`src/rtl/simon_pkg.sv`:
```
// Shared types and constants for Simon pattern playback.
package simon_pkg;

  typedef enum logic [2:0] {
    ST_IDLE = 3'd0,
    ST_LOAD = 3'd1,
    ST_SHOW = 3'd2,
    ST_GAP  = 3'd3,
    ST_DONE = 3'd4
  } pb_state_t;

  localparam int LED_W_DEF = 4;
  localparam logic [LED_W_DEF-1:0] LED_BLANK = '0;

endpackage

```
`src/rtl/simon_step_timer.sv`:
```
// Loadable down-counter that parks at zero; expire flags the last cycle of an interval.
module simon_step_timer #(
  parameter int CNT_W = 8
) (
  input  logic             clk,
  input  logic             rst,
  input  logic             load,
  input  logic [CNT_W-1:0] value,
  output logic             expire
);

  logic [CNT_W-1:0] cnt;

  always_ff @(posedge clk or negedge rst) begin
    if (!rst)              cnt <= '0;
    else if (load)         cnt <= value;
    else if (cnt != '0)    cnt <= cnt - 1'b1;
  end

  assign expire = (cnt == '0);

endmodule

```
`src/rtl/simon_playback_ctrl.sv`:
```
// Timed playback of pattern memory entries first..last (wrapping) onto the LEDs,
// each lit for ON_CYCLES then blanked for GAP_CYCLES.
module simon_playback_ctrl
  import simon_pkg::*;
#(
  parameter int ADDR_W     = 6,
  parameter int LED_W      = LED_W_DEF,
  parameter int ON_CYCLES  = 4,
  parameter int GAP_CYCLES = 2,
  parameter int CNT_W      = 8
) (
  input  logic              clk,
  input  logic              rst,
  input  logic              start,
  input  logic              abort,
  input  logic [ADDR_W-1:0] first_addr,
  input  logic [ADDR_W-1:0] last_addr,
  output logic [ADDR_W-1:0] rd_addr,
  input  logic [LED_W-1:0]  rd_data,
  output logic [LED_W-1:0]  leds,
  output logic              busy,
  output logic              done
);

  localparam bit             HAS_GAP  = (GAP_CYCLES > 0);
  localparam logic [CNT_W-1:0] ON_INIT  = CNT_W'(ON_CYCLES - 1);
  localparam logic [CNT_W-1:0] GAP_INIT = HAS_GAP ? CNT_W'(GAP_CYCLES - 1) : '0;

  pb_state_t         state;
  logic [ADDR_W-1:0] curr, last_q;
  logic              tmr_load, tmr_exp, step_end;
  logic [CNT_W-1:0]  tmr_val;

  // Timer is armed on entry to SHOW (from LOAD) and on entry to GAP.
  always_comb begin
    tmr_load = 1'b0;
    tmr_val  = ON_INIT;
    if (state == ST_LOAD) begin
      tmr_load = 1'b1;
    end else if (state == ST_SHOW && tmr_exp && HAS_GAP) begin
      tmr_load = 1'b1;
      tmr_val  = GAP_INIT;
    end
  end

  assign step_end = tmr_exp && ((state == ST_GAP) || (state == ST_SHOW && !HAS_GAP));

  simon_step_timer #(.CNT_W(CNT_W)) u_timer (
    .clk    (clk),
    .rst    (rst),
    .load   (tmr_load),
    .value  (tmr_val),
    .expire (tmr_exp)
  );

  always_ff @(posedge clk or negedge rst) begin
    if (!rst) begin
      state   <= ST_IDLE;
      curr    <= '0;
      last_q  <= '0;
      rd_addr <= '0;
      leds    <= '0;
      busy    <= 1'b0;
      done    <= 1'b0;
    end else if (abort && state != ST_IDLE) begin
      state <= ST_IDLE;
      leds  <= LED_W'(LED_BLANK);
      busy  <= 1'b0;
      done  <= 1'b0;
    end else begin
      done <= 1'b0;
      case (state)
        ST_IDLE: if (start && !abort) begin
          curr    <= first_addr;
          last_q  <= last_addr;
          rd_addr <= first_addr;
          busy    <= 1'b1;
          state   <= ST_LOAD;
        end
        ST_LOAD: begin
          leds  <= rd_data;
          state <= ST_SHOW;
        end
        ST_SHOW: if (tmr_exp) begin
          leds <= LED_W'(LED_BLANK);
          if (HAS_GAP) state <= ST_GAP;
        end
        ST_GAP: ;
        ST_DONE: begin
          busy  <= 1'b0;
          state <= ST_IDLE;
        end
        default: state <= ST_IDLE;
      endcase
      // Later assignments override the SHOW/GAP defaults above.
      if (step_end) begin
        if (curr == last_q) begin
          done  <= 1'b1;
          state <= ST_DONE;
        end else begin
          curr    <= curr + 1'b1;
          rd_addr <= curr + 1'b1;
          state   <= ST_LOAD;
        end
      end
    end
  end

endmodule

```
`config.mk`:
```
export PLATFORM = asap7
export DESIGN_NAME = simon_playback_ctrl
export DESIGN_NICKNAME = d
export VERILOG_FILES = /design/src/rtl/simon_pkg.sv /design/src/rtl/simon_step_timer.sv /design/src/rtl/simon_playback_ctrl.sv
export SDC_FILE = /design/constraint.sdc
export NUM_CORES = 1
export LEC_CHECK = 0
export BUFFER_PORTS_ARGS = -buffer_cell BUFx2_ASAP7_75t_R
export CORE_ASPECT_RATIO = 0.8
export CORE_MARGIN = 1
export CORE_UTILIZATION = 55
export CORNER = TC
export CTS_CLUSTER_DIAMETER = 25
export DETAILED_ROUTE_END_ITERATION = 10
export PLACE_DENSITY = 0.79
export RECOVER_POWER = 25
export SYNTH_ARGS = -nofsm -noshare
export SYNTH_HDL_FRONTEND = slang
export SYNTH_HIERARCHICAL = 1
export SYNTH_MINIMUM_KEEP_SIZE = 0
export SYNTH_SLANG_ARGS = --single-unit
```
`constraint.sdc`:
```
# times in ps, capacitances in fF
create_clock -name clk -period 1030 [get_ports clk]
set_input_delay 103 -clock clk [delete_from_list [all_inputs] [get_ports clk]]
set_output_delay 103 -clock clk [all_outputs]
set_load 0.5 [all_outputs]
```
==> results of run 1 <==
[worst max path at each step]
stage | slack, ps | cells past startpoint | end | start
2_1_floorplan | 678 | 9 | rd_addr[4] | u_timer/cnt[0]
3_3_place_gp | 638 | 6 | rd_addr[4] | abort
3_5_place_dp | 635 | 8 | rd_addr[4] | u_timer/cnt[0]
4_1_cts | 630 | 8 | rd_addr[4] | u_timer/cnt[0]
5_1_grt | 615 | 8 | rd_addr[4] | u_timer/cnt[0]
6_report | 628 | 8 | rd_addr[4] | u_timer/cnt[0]
[flip-flops by register name, summed over array words and instances (netlist names)]
signal,flops
u_timer/cnt,8
last_q,6
curr,4
leds,4
state,3
rd_addr,2
busy,1
done,1
[per-layer routing]
layer	track usage	up-vias	wire length (µm)
M1	-	704	-
M2	0.179	935	180
M3	0.101	97	173
M4	0.0313	17	42
M5	0.0263	0	14
M6	0	0	0
M7	0	-	0
[synth_stat cells (3+ instances only)]
library cell and number:
BUFx2 6, OA21x2 6, AO21x1 18, AO22x1 4
AO221x2 3, AND3x1 5, OAI21x1 6, OR3x1 6
AND5x1 6, AND2x2 10, XNOR2x2 6, AOI21x1 4
NOR2x1 10, DFFASRHQNx1 29, AOI211x1 3, AND4x1 6
INVx1 25
[cell families (layout without fill, tap and decap cells)]
logic type      Yosys count  count (layout)
xor+xnor                  8               8
other cells               3              36
buf+inv                  34              64
simple gates             51              51
compound gates           52              52
flops                    29              29
[through the flow]
| step | hold slack [ps] | util | area (µm²) | setup WS [ps] |
|---|---|---|---|---|
| after floorplan | 68.7 | - | 27.0 | 678 |
| after global placement | 70.0 | 0.661 | 29.7 | 638 |
| after detailed placement | 70.1 | 0.661 | 29.7 | 635 |
| after CTS | 69.3 | 0.674 | 30.3 | 630 |
| after global routing | 67.8 | 0.674 | 30.3 | 615 |
| final | 68.9 | 0.674 | 30.3 | 628 |
[final cells by class]
| class | count | area (µm²) | area share |
|---|---|---|---|
| repair buffers | 31 | 2.26 | 0.0747 |
| multi-input cells | 111 | 12.5 | 0.412 |
| inverters | 25 | 1.09 | 0.0361 |
| flip-flops and latches | 29 | 11.0 | 0.363 |
| well taps | 44 | 1.28 | 0.0424 |
| clock buffers | 8 | 0.583 | 0.0193 |
| tie cells | 36 | 1.57 | 0.0520 |
[report_power, final]
group | total [µW] | leakage, µW | switching [µW] | internal [µW]
Combinational | 85.1 | 0.0129 | 36.1 | 49.0
Clock | 18.3 | 0.000546 | 10.6 | 7.76
Sequential | 73.2 | 0.00487 | 19.9 | 53.3
Total | 177 | 0.0183 | 66.5 | 110
[worst max-delay path, delay by kind of cell (launching register included)]
family                 cells  cell delay (ps)
buffers and inverters      2               37
AO/OA/AOI/OAI              3              153
AND/OR/NAND/NOR            3              122
flip-flops                 1               81
==> results.md, run 1 <==
- The maximum number of pins on one net before global-route repair is 30.
- The H-tree generated during clock tree synthesis spans 2 levels.
- The final layout contains routed wiring with a total length of 410 µm.
- Clock tree synthesis found a total of 29 sinks.
- The share of the Yosys chip area taken by registers is 0.431.
- The endpoint of the most critical register-to-register path is rd_addr[4].
- The type of element launching the critical path is a flop.
- The post-synthesis compound-gate area fraction came to 0.241.
- The end point of the worst hold path is leds[2].
- The insertion delay of the later-clocked pin in the worst-skew pair is 49 ps.
- The effective utilization at floorplan is 0.568.
- Clock-pin slew was measured on the worst setup and hold paths at ~26 ps.
- Yosys attributes the largest share of cell area to DFFASRHQNx1 43%, AO21x1 6.2%, INVx1 4.3%.
- The number of design-rule violations left by the first detailed-router iteration is 37.
- The actual slew at the worst max-slew pin is 157 ps.
- The startpoint of the lowest-slack register-to-register path is u_timer/cnt[0].
- The number of antenna diodes in the final layout is 0.
- The largest individual stage delay along the critical path comes from the cell DFFASRHQNx1.
- After synthesis, the share of flip-flops with an asynchronous set or reset is 1.00.
- Post-CTS timing repair inserted 0 buffers for setup.
- The die boundary height is roughly 8 µm.
- The flow ran to the end, and the final reports show no timing, DRC or antenna violations.
- Across all register-to-register paths, the minimum setup slack is between 600 and 700 ps.
- The critical path in this run is classified as flop to flop.
- The final instance count without filler cells is 284.
- In this run, post-CTS hold repair placed 0 buffers.
- Total power for the finished layout comes to 177 µW.
- Synthesis instantiated 34 different standard cells from the library.
- The number of clock buffers added by TritonCTS is 5.
- Compared with the post-synthesis result, the final layout area differs by 18.6%.
- Static timing analysis puts the maximum clock frequency at between 2 and 2.5 GHz.
- The count of cells along the worst hold path is 2.
- Dividing the detail-routed via count by the number of cells gives 6.17.
- Setup repair after global routing left no endpoint under its margin.
- The final-stage net count is 259.
- The commonest register cell after synthesis is DFFASRHQNx1.
- At the end of routability-driven placement, the weighted congestion stood at 0.531.
- TritonCTS built the clock tree.
- Synthesis inferred 29 register bits.
- Of all nets on the critical path, the largest fanout is 10.
- At the worst endpoint, the arrival time is 445 ps.
- The start point of the worst min-delay path is leds[2].
- In this run the static leakage power is between 0.015 and 0.02 µW.
- The final period demand of the worst path is 402 ps.
- The residual DRC count is 0.
- The number of buffers on the longest clock path is 2.
- The proportion of layout cells with a drive suffix above 1 is 0.308.
- The worst slew margin relative to its limit is 0.509.
- The cell count after synthesis came out at 177.
- The leading cell type in the layout, fill and taps excluded is BUFx2.
- The standard cell core area is around 45 µm².
- The floorplan has 22 rows.
- The clock arrives with 4.13 ps of skew.
- The wire length of the first global-routing pass is 667 µm.
- In the layout the commonest cells are 39 x BUFx2, 30 x TIEHIx1, 29 x DFFASRHQNx1.
- Across every metal layer, demand over resource in global routing totals 0.0670.
- The path class of the tightest hold or removal check is flop to flop.
- In this run the power density over the cells is slightly below 6000 mW/mm².
- The cell repeated most along the worst path is INVx1.
- The delay of the slowest cell on the worst path is 81 ps.
- The tree is rooted in a BUFx2.
- After synthesis, the largest family of logic cells by area is compound AO/OA/AOI/OAI gates.
- Of the total synthesized cell area, the portion taken by full adders, half adders and majority gates is 0.
- Summed over all layers, the global routing overflow is 0.
- During placement, the flow inserted port buffers numbering 31.
- Setup violations remaining at the end of the flow were counted as 0.
- The final routed wire length divided by cell count is 1.44 µm.
- The setup total negative slack is 0 ps.
- The number of failing hold endpoints at the final stage was 0.
- The final-report max-slew violation count is 0.
- The share of synthesized area in the top cell type comes to 0.431.
- The number of placed cells counting well taps is 276.
- The synthesized netlist occupies a cell area of around 26 µm².
- The HPWL after detailed placement is 310 µm.
- STA puts the critical path data required time at 1074 ps.
- Walking the worst path, the cells encountered are AND4x1 -> NAND2x2 -> INVx1 -> INVx1 -> OR3x1 -> AOI211x1 -> OAI21x1 -> AO222x2.
- The synthesized area per cell is 0.144 µm².
- The first-pass iteration count of the detailed router is 3.
- Of the available clock period, the critical path in the final layout requires 0.390.
- Of the total synthesized cell area, the portion taken by AND, OR, NAND and NOR gates is 0.197.
- The kind of end point of the critical path is a flop.
- 32 I/O pins were placed.
- The remaining antenna violation count is 0.
- The largest total area in the synthesized netlist belongs to DFFASRHQNx1.
- The total number of yosys warnings is 33.
- The detailed-route via count is 1,753.
- The XOR/XNOR share of the synthesized area is 0.0514.
- The area of the die is 77.8 µm².
- The worst supply voltage drop on vdd is roughly 1.9 mV.
- The depth of the most critical reg-to-reg path is 8.
- The overall die width is just under 10 µm.
- The number of filler instances in the final layout is 273.
- The total of cells resized after clock tree synthesis is 0.
- The via count of the first global-routing pass is 1,535.
- Across the run, the number of max-cap violations was 0.
(Power assumes the default switching activity.)
==> inputs of run 2 (changes only) <==
==> constraint.sdc (replaced) <==
# times in ps, capacitances in fF
create_clock -name clk -period 390 [get_ports clk]
set_input_delay 39 -clock clk [delete_from_list [all_inputs] [get_ports clk]]
set_output_delay 39 -clock clk [all_outputs]
set_load 0.5 [all_outputs]
==> run 2 against run 1 <==
  * Highest routed layer unchanged
  * Non-clock buffer count grew 4
  * Utilization grew 0.84 points
  * Critical endpoint unchanged
  * Global-route usage grew 0.58 points
==> results.md, run 2 (synthesis results as in run 1) <==
- The required time of the critical path was 434 ps (was 1074 ps).
- The register area came to 11.0 µm² (unchanged).
- The number of placed cells counting well taps is 280 (was 276).
- The top-level I/O count is 32 (unchanged).
- The insertion delay of the later-clocked pin in the worst-skew pair was 49 ps (about the same).
- The multi-input gate area in the final layout is 12.5 µm² (unchanged).
- The area of the die is 77.8 µm² (unchanged).
- The end point of the worst hold path was last_q[2] (was leds[2]).
- The wire length of the first global-routing pass is 718 µm (was 667 µm).
- The overall die width is 9.62 µm (unchanged).
- The register name with the most flops was u_timer/cnt (unchanged).
- The maximum number of pins on one net before global-route repair is 30 (unchanged).
- The final-report max-slew violation count is 0 (unchanged).
- The final instance count without filler cells is 287 (was 284).
- The detailed-route via count is 1,835 (was 1,753).
- The total power divided by cell area came to 15,500 mW/mm² (was 5840 mW/mm²).
- The number of buffers on the longest clock path is 2 (unchanged).
- Status: finished, final reports clean (unchanged).
- The number of buffers created by CTS was 5 (unchanged).
- The first-pass iteration count of the detailed router was 2 (was 3).
- The number of vias per cell after detailed routing is 6.39 (was 6.17).
- The category of the critical setup timing path is flop to flop (unchanged).
- The path type of the worst min-delay path is primary input to flop (was flop to flop).
- Registers with the highest flip-flop counts: u_timer/cnt: 8 flops, last_q: 6 flops (unchanged).
- The startpoint of the lowest-slack register-to-register path was u_timer/cnt[0] (unchanged).
- The total inserted antenna cells was 0 (unchanged).
- The setup total negative slack was 0 ps (unchanged).
- The residual DRC count is 0 (unchanged).
- The max-capacitance violation count is 0 (unchanged).
- The clock-pin slew of the registers on the worst-case setup and hold paths is 25 ps (was 26 ps).
- The maximum level of the CTS H-tree is 2 (unchanged).
- The effective utilization at floorplan is 0.568 (unchanged).
- The total global routing overflow is 0 (unchanged).
- The total routing usage reported by global routing was 0.0728 (was 0.0670).
- The remaining antenna violation count is 0 (unchanged).
- Most frequent cells in the layout: 37 x BUFx2, 30 x TIEHIx1, 29 x DFFASRHQNx1 (was 39 x BUFx2, 30 x TIEHIx1, 29 x DFFASRHQNx1).
- The kind of end point of the critical path is a flop (unchanged).
- The largest fanout of any net on the critical path is 6 (was 10).
- The number of clock sinks seen by CTS is 29 (unchanged).
- The period utilization is 0.890 (was 0.390).
- The worst supply voltage drop on vdd was 5.23 mV (was 1.88 mV).
- The final period demand of the worst path is 347 ps (was 402 ps).
- The HPWL after detailed placement is 336 µm (was 310 µm).
- The final-stage net count is 263 (was 259).
- The final routed wire length divided by cell count is 1.52 µm (was 1.44 µm).
- The worst slew margin relative to its limit came to 0.617 (was 0.509).
- The die boundary height is 8.09 µm (unchanged).
- The count of cells along the worst hold path is 2 (unchanged).
- The standard-cell row count was 22 (unchanged).
- The cell at the root of the clock tree is BUFx2 (unchanged).
- The total of cells resized after clock tree synthesis was 0 (unchanged).
- The standard cell core area came to 44.9 µm² (unchanged).
- The maximum clock frequency is 2.88 GHz (was 2.49 GHz).
- The number of failing hold endpoints at the final stage is 0 (unchanged).
- The number of input and output port buffers inserted is 31 (unchanged).
- The clock skew is 4.56 ps (was 4.13 ps).
- The clock tree from TritonCTS is done (unchanged).
- The number of filler instances in the final layout was 281 (was 273).
- The proportion of layout cells with a drive suffix above 1 is 0.317 (was 0.308).
- Setup repair after global routing missed its margin: no (unchanged).
- The overall power of the completed layout came to 476 µW (was 177 µW).
- The final weighted congestion in routability-driven placement is 0.534 (was 0.531).
- The endpoint of the most critical register-to-register path is rd_addr[4] (unchanged).
- The depth of the most critical reg-to-reg path is 8 (unchanged).
- The number of design-rule violations left by the first detailed-router iteration is 59 (was 37).
- The data arrival time of the worst path came to 391 ps (was 445 ps).
- The total setup buffers inserted after CTS came to 0 (unchanged).
- The area growth from synthesis to final layout is 20.1% (was 18.6%).
- The static leakage is 0.0191 µW (was 0.0183 µW).
- The register-to-register path setup slack was 43 ps (was 628 ps).
- The count of final setup violators is 0 (unchanged).
- The flip-flop count of the largest register, all copies and words added is 8 (unchanged).
- The start point of the worst min-delay path is last_addr[2] (was leds[2]).
- The post-detailed-routing wire length was 437 µm (was 410 µm).
- The actual slew at the worst max-slew pin is 123 ps (was 157 ps).
- The via count of the first global-routing pass is 1,589 (was 1,535).
- The total of hold buffers inserted after clock tree synthesis is 0 (unchanged).
- The leading cell type in the layout, fill and taps excluded is BUFx2 (unchanged).
- The type of element launching the critical path was a flop (unchanged).
[run 2: layout make-up]
cell class                 count  area share
multi-input combinational    111       0.407
tap                           44      0.0419
sequential                    29       0.359
tie                           36      0.0514
clock buffer                   7      0.0200
inverter                      25      0.0357
timing repair buffer          35      0.0852
[run 2: worst max path at each step]
stage | startpoint | end | slack, ps | cells after the start
finish | u_timer/cnt[0] | rd_addr[4] | 43 | 8
floorplan | u_timer/cnt[0] | rd_addr[4] | 38 | 9
global route | u_timer/cnt[0] | rd_addr[4] | 32 | 8
CTS | u_timer/cnt[0] | rd_addr[4] | 44 | 8
detailed placement | u_timer/cnt[0] | rd_addr[4] | 48 | 8
global placement | u_timer/cnt[0] | rd_addr[4] | 54 | 8
[run 2: stage by stage]
stage | hold WS, ps | utilization | area [µm²] | setup WS (ps)
after floorplan | 17.8 | - | 27.0 | 37.6
after global placement | 63.6 | 0.669 | 30.0 | 54.3
after detailed placement | 63.8 | 0.669 | 30.0 | 48.5
after CTS | 6.64 | 0.682 | 30.6 | 44.1
after global routing | 3.71 | 0.682 | 30.6 | 31.6
final | 7.38 | 0.682 | 30.6 | 42.7
[run 2: layer usage]
layer	GRT usage	routed length (µm)	part of all wire	vias up
M1	-	-	-	711
M2	0.200	184	0.42	973
M3	0.112	182	0.42	129
M4	0.0291	55	0.13	22
M5	0.0247	15	0.034	0
M6	0	0	0	0
M7	0	0	0	-
[run 2: worst max-delay path: stages (launching register included)]
cell,delay (ps)
DFFASRHQNx1,81
AND4x1,49
NAND2x2,15
INVx1,24
INVx1,13
OR3x1,34
AOI211x1,40
OAI21x1,35
AO222x2,49
[run 2: power breakdown]
part | total [µW] | internal [µW] | switching, µW
sequential | 195 | 141 | 54.2
combinational | 230 | 133 | 97.5
clock | 51.1 | 24.0 | 27.0
total | 476 | 298 | 179
==> inputs of run 3 (changes only) <==
==> constraint.sdc (replaced) <==
# times in ps, capacitances in fF
create_clock -name clk -period 330 [get_ports clk]
set_input_delay 33 -clock clk [delete_from_list [all_inputs] [get_ports clk]]
set_output_delay 33 -clock clk [all_outputs]
set_load 0.5 [all_outputs]
==> run 3 against run 2 <==
  * The flow now finishes with violations (hold timing)
  * Clock skew is 0.78 ps higher
  * Worst hold slack worse by 9.2 ps
  * Global-route usage is 0.41 points higher
  * Sequential power is 6% higher
  * Die area stayed put
  * Sequential cell count stayed put
  * Routed wire length is 5.7% higher
  * Sequential share of layout area is 2.0 points lower
  * Fmax is 9.0% higher
  * Combinational power is 42% higher
  * Non-clock buffer count is 18 higher
  * Utilization is 4.1 points higher
  * Largest power group unchanged
==> results.md, run 3 (synthesis results as in run 1) <==
- Most frequent cells in the layout: 41 x BUFx2, 30 x TIEHIx1, 29 x DFFASRHQNx1 (was 37 x BUFx2, 30 x TIEHIx1, 29 x DFFASRHQNx1).
- The maximum level of the CTS H-tree came to 2 (unchanged).
- The checks that failed: hold timing.
- The number of input and output port buffers inserted is 31 (unchanged).
- The worst slew margin relative to its limit is 0.592 (was 0.617).
- The area growth from synthesis to final layout came to 27.4% (was 20.1%).
- The total power divided by cell area is 19,000 mW/mm² (was 15,500 mW/mm²).
- The detailed-route via count was 1,940 (was 1,835).
- The final-stage net count is 281 (was 263).
- The insertion delay of the later-clocked pin in the worst-skew pair is 50 ps (was 49 ps).
- The area of the die is 77.8 µm² (unchanged).
- The post-detailed-routing wire length is 462 µm (was 437 µm).
- The type of element launching the critical path was a flop (unchanged).
- The number of vias per cell after detailed routing is 6.34 (was 6.39).
- The maximum clock frequency is 3.14 GHz (was 2.88 GHz).
- The actual slew at the worst max-slew pin is 131 ps (was 123 ps).
- The standard cell core area is 44.9 µm² (unchanged).
- The number of design-rule violations left by the first detailed-router iteration is 84 (was 59).
- The total global routing overflow is 0 (unchanged).
- The kind of end point of the critical path is a flop (unchanged).
- The remaining antenna violation count is 0 (unchanged).
- The worst supply voltage drop on vdd is 6.52 mV (was 5.23 mV).
- The clock skew came to 5.34 ps (was 4.56 ps).
- Setup repair after global routing missed its margin: no (unchanged).
- The count of final setup violators came to 0 (unchanged).
- The share of power burned in combinational logic is 0.530 (was 0.484).
- The number of buffers on the longest clock path is 2 (unchanged).
- The minimum hold slack came to -1.78 ps (was 7.38 ps).
- The period utilization is 0.965 (was 0.890).
- Status: finished with violations (was finished, final reports clean).
- The path type of the worst min-delay path is primary input to asynchronous set/reset pin (was primary input to flop).
- The category of the critical setup timing path is flop to flop (unchanged).
- The cell area after placement is 31.0 µm² (was 30.0 µm²).
- The HPWL after detailed placement is 355 µm (was 336 µm).
- The static leakage was 0.0216 µW (was 0.0191 µW).
- The effective utilization at floorplan is 0.568 (unchanged).
- The overall die width is 9.62 µm (unchanged).
- The cell at the root of the clock tree is BUFx2 (unchanged).
- The setup slack of the critical path after layout was 11.5 ps (was 42.7 ps).
- The top-level I/O count came to 32 (unchanged).
- The clock tree from TritonCTS is done (unchanged).
- The net switching power came to 223 µW (was 179 µW).
- The clock-pin slew of the registers on the worst-case setup and hold paths is 30 ps (was 25 ps).
- The standard-cell row count is 22 (unchanged).
- The final routed wire length divided by cell count was 1.51 µm (was 1.52 µm).
- The residual DRC count is 0 (unchanged).
- The maximum number of pins on one net before global-route repair is 30 (unchanged).
- The pre-CTS setup slack is 13.9 ps (was 48.5 ps).
- Registers with the highest flip-flop counts: u_timer/cnt: 8 flops, last_q: 6 flops (unchanged).
- The flip-flop count of the largest register, all copies and words added was 8 (unchanged).
- The largest fanout of any net on the critical path is 6 (unchanged).
- The max-capacitance violation count came to 0 (unchanged).
- The die boundary height was 8.09 µm (unchanged).
- The number of clock sinks seen by CTS is 29 (unchanged).
- The data arrival time of the worst path is 364 ps (was 391 ps).
- The required time of the critical path is 376 ps (was 434 ps).
- The internal power is 395 µW (was 298 µW).
- The number of failing hold endpoints at the final stage was 1 (was 0).
- The total inserted antenna cells was 0 (unchanged).
- The via count of the first global-routing pass was 1,699 (was 1,589).
- The leading cell type in the layout, fill and taps excluded is BUFx2 (unchanged).
- The final-report max-slew violation count is 0 (unchanged).
- The first-pass iteration count of the detailed router is 3 (was 2).
- The proportion of layout cells with a drive suffix above 1 is 0.374 (was 0.317).
- The number of buffers created by CTS is 5 (unchanged).
- The proportion of power drawn by flip-flops and latches is 0.334 (was 0.409).
- The final cell area excluding filler cells is 32.5 µm² (was 30.6 µm²).
- The register name with the most flops is u_timer/cnt (unchanged).
- The final weighted congestion in routability-driven placement is 0.539 (was 0.534).
- The fraction of power consumed by the clock network is 0.136 (was 0.107).
- The wire length of the first global-routing pass is 763 µm (was 718 µm).
- The total routing usage reported by global routing is 0.0769 (was 0.0728).
- The proportion of total power due to net switching was 0.361 (was 0.375).
- The setup total negative slack is 0 ps (unchanged).
- The final period demand of the worst path is 319 ps (was 347 ps).
- The end-of-flow core utilization was 0.724 (was 0.682).
[run 3: critical path, stage by stage (launching register included)]
cell	delay, ps
DFFASRHQNx1	69
AND4x1	45
NAND2x2	16
INVx2	17
INVx1	10
OR3x1	32
AOI211x1	39
OAI21x1	34
AO222x2	50
[run 3: stage by stage]
| step | cells | total power, µW | hold WS [ps] |
|---|---|---|---|
| 5_1_grt | 306 | 639 | 0.0544 |
| 6_report | 306 | 618 | -1.78 |
| 2_1_floorplan | 210 | 464 | 11.8 |
| 3_3_place_gp | 291 | 530 | 57.5 |
| 3_5_place_dp | 291 | 532 | 57.9 |
| 4_1_cts | 300 | 614 | 0.700 |
[run 3: power by group through the flow]
stage | clock, µW | sequential, µW | combinational, µW
after global placement | 0 | 209 | 321
after global routing | 87.4 | 209 | 342
after floorplan | 0 | 214 | 250
after CTS | 84.1 | 207 | 323
after detailed placement | 0 | 210 | 322
final | 84.2 | 206 | 327
[run 3: repair_timing]
item,in CTS,in global routing
hold endpoints to repair,1,4
setup buffers,0,2
endpoints found under the setup margin,0,2
gates resized for setup,0,0
hold buffers,1,4
[run 3: final cells by class]
class                      instances  area [µm²]
clock buffer                       8       0.919
fill                             242        12.4
inverter                          25        1.14
multi-input combinational        111        12.5
sequential                        29        11.0
tap                               44        1.28
tie                               36        1.57
timing repair buffer              53        4.11
[run 3: per-layer routing]
metal / part of all wire / global-route usage / routed length [µm]
M7: 0 / 0 / 0
M6: 0 / 0 / 0
M5: 0.035 / 0.0290 / 16
M4: 0.11 / 0.0302 / 53
M3: 0.44 / 0.123 / 201
M2: 0.41 / 0.203 / 190
[run 3: final timing paths]
kind	start	to	slack, ps	depth (start not counted)
min in group clk	last_addr[3]	last_q[3]	2	2
setup / recovery	u_timer/cnt[3]	rd_addr[4]	11	8
hold reg to reg	leds[1]	leds[1]	70	2
hold / removal	rst	leds[1]	-2	1
setup reg to reg	u_timer/cnt[3]	rd_addr[4]	11	8
max in group asynchronous	rst	curr[1]	297	1
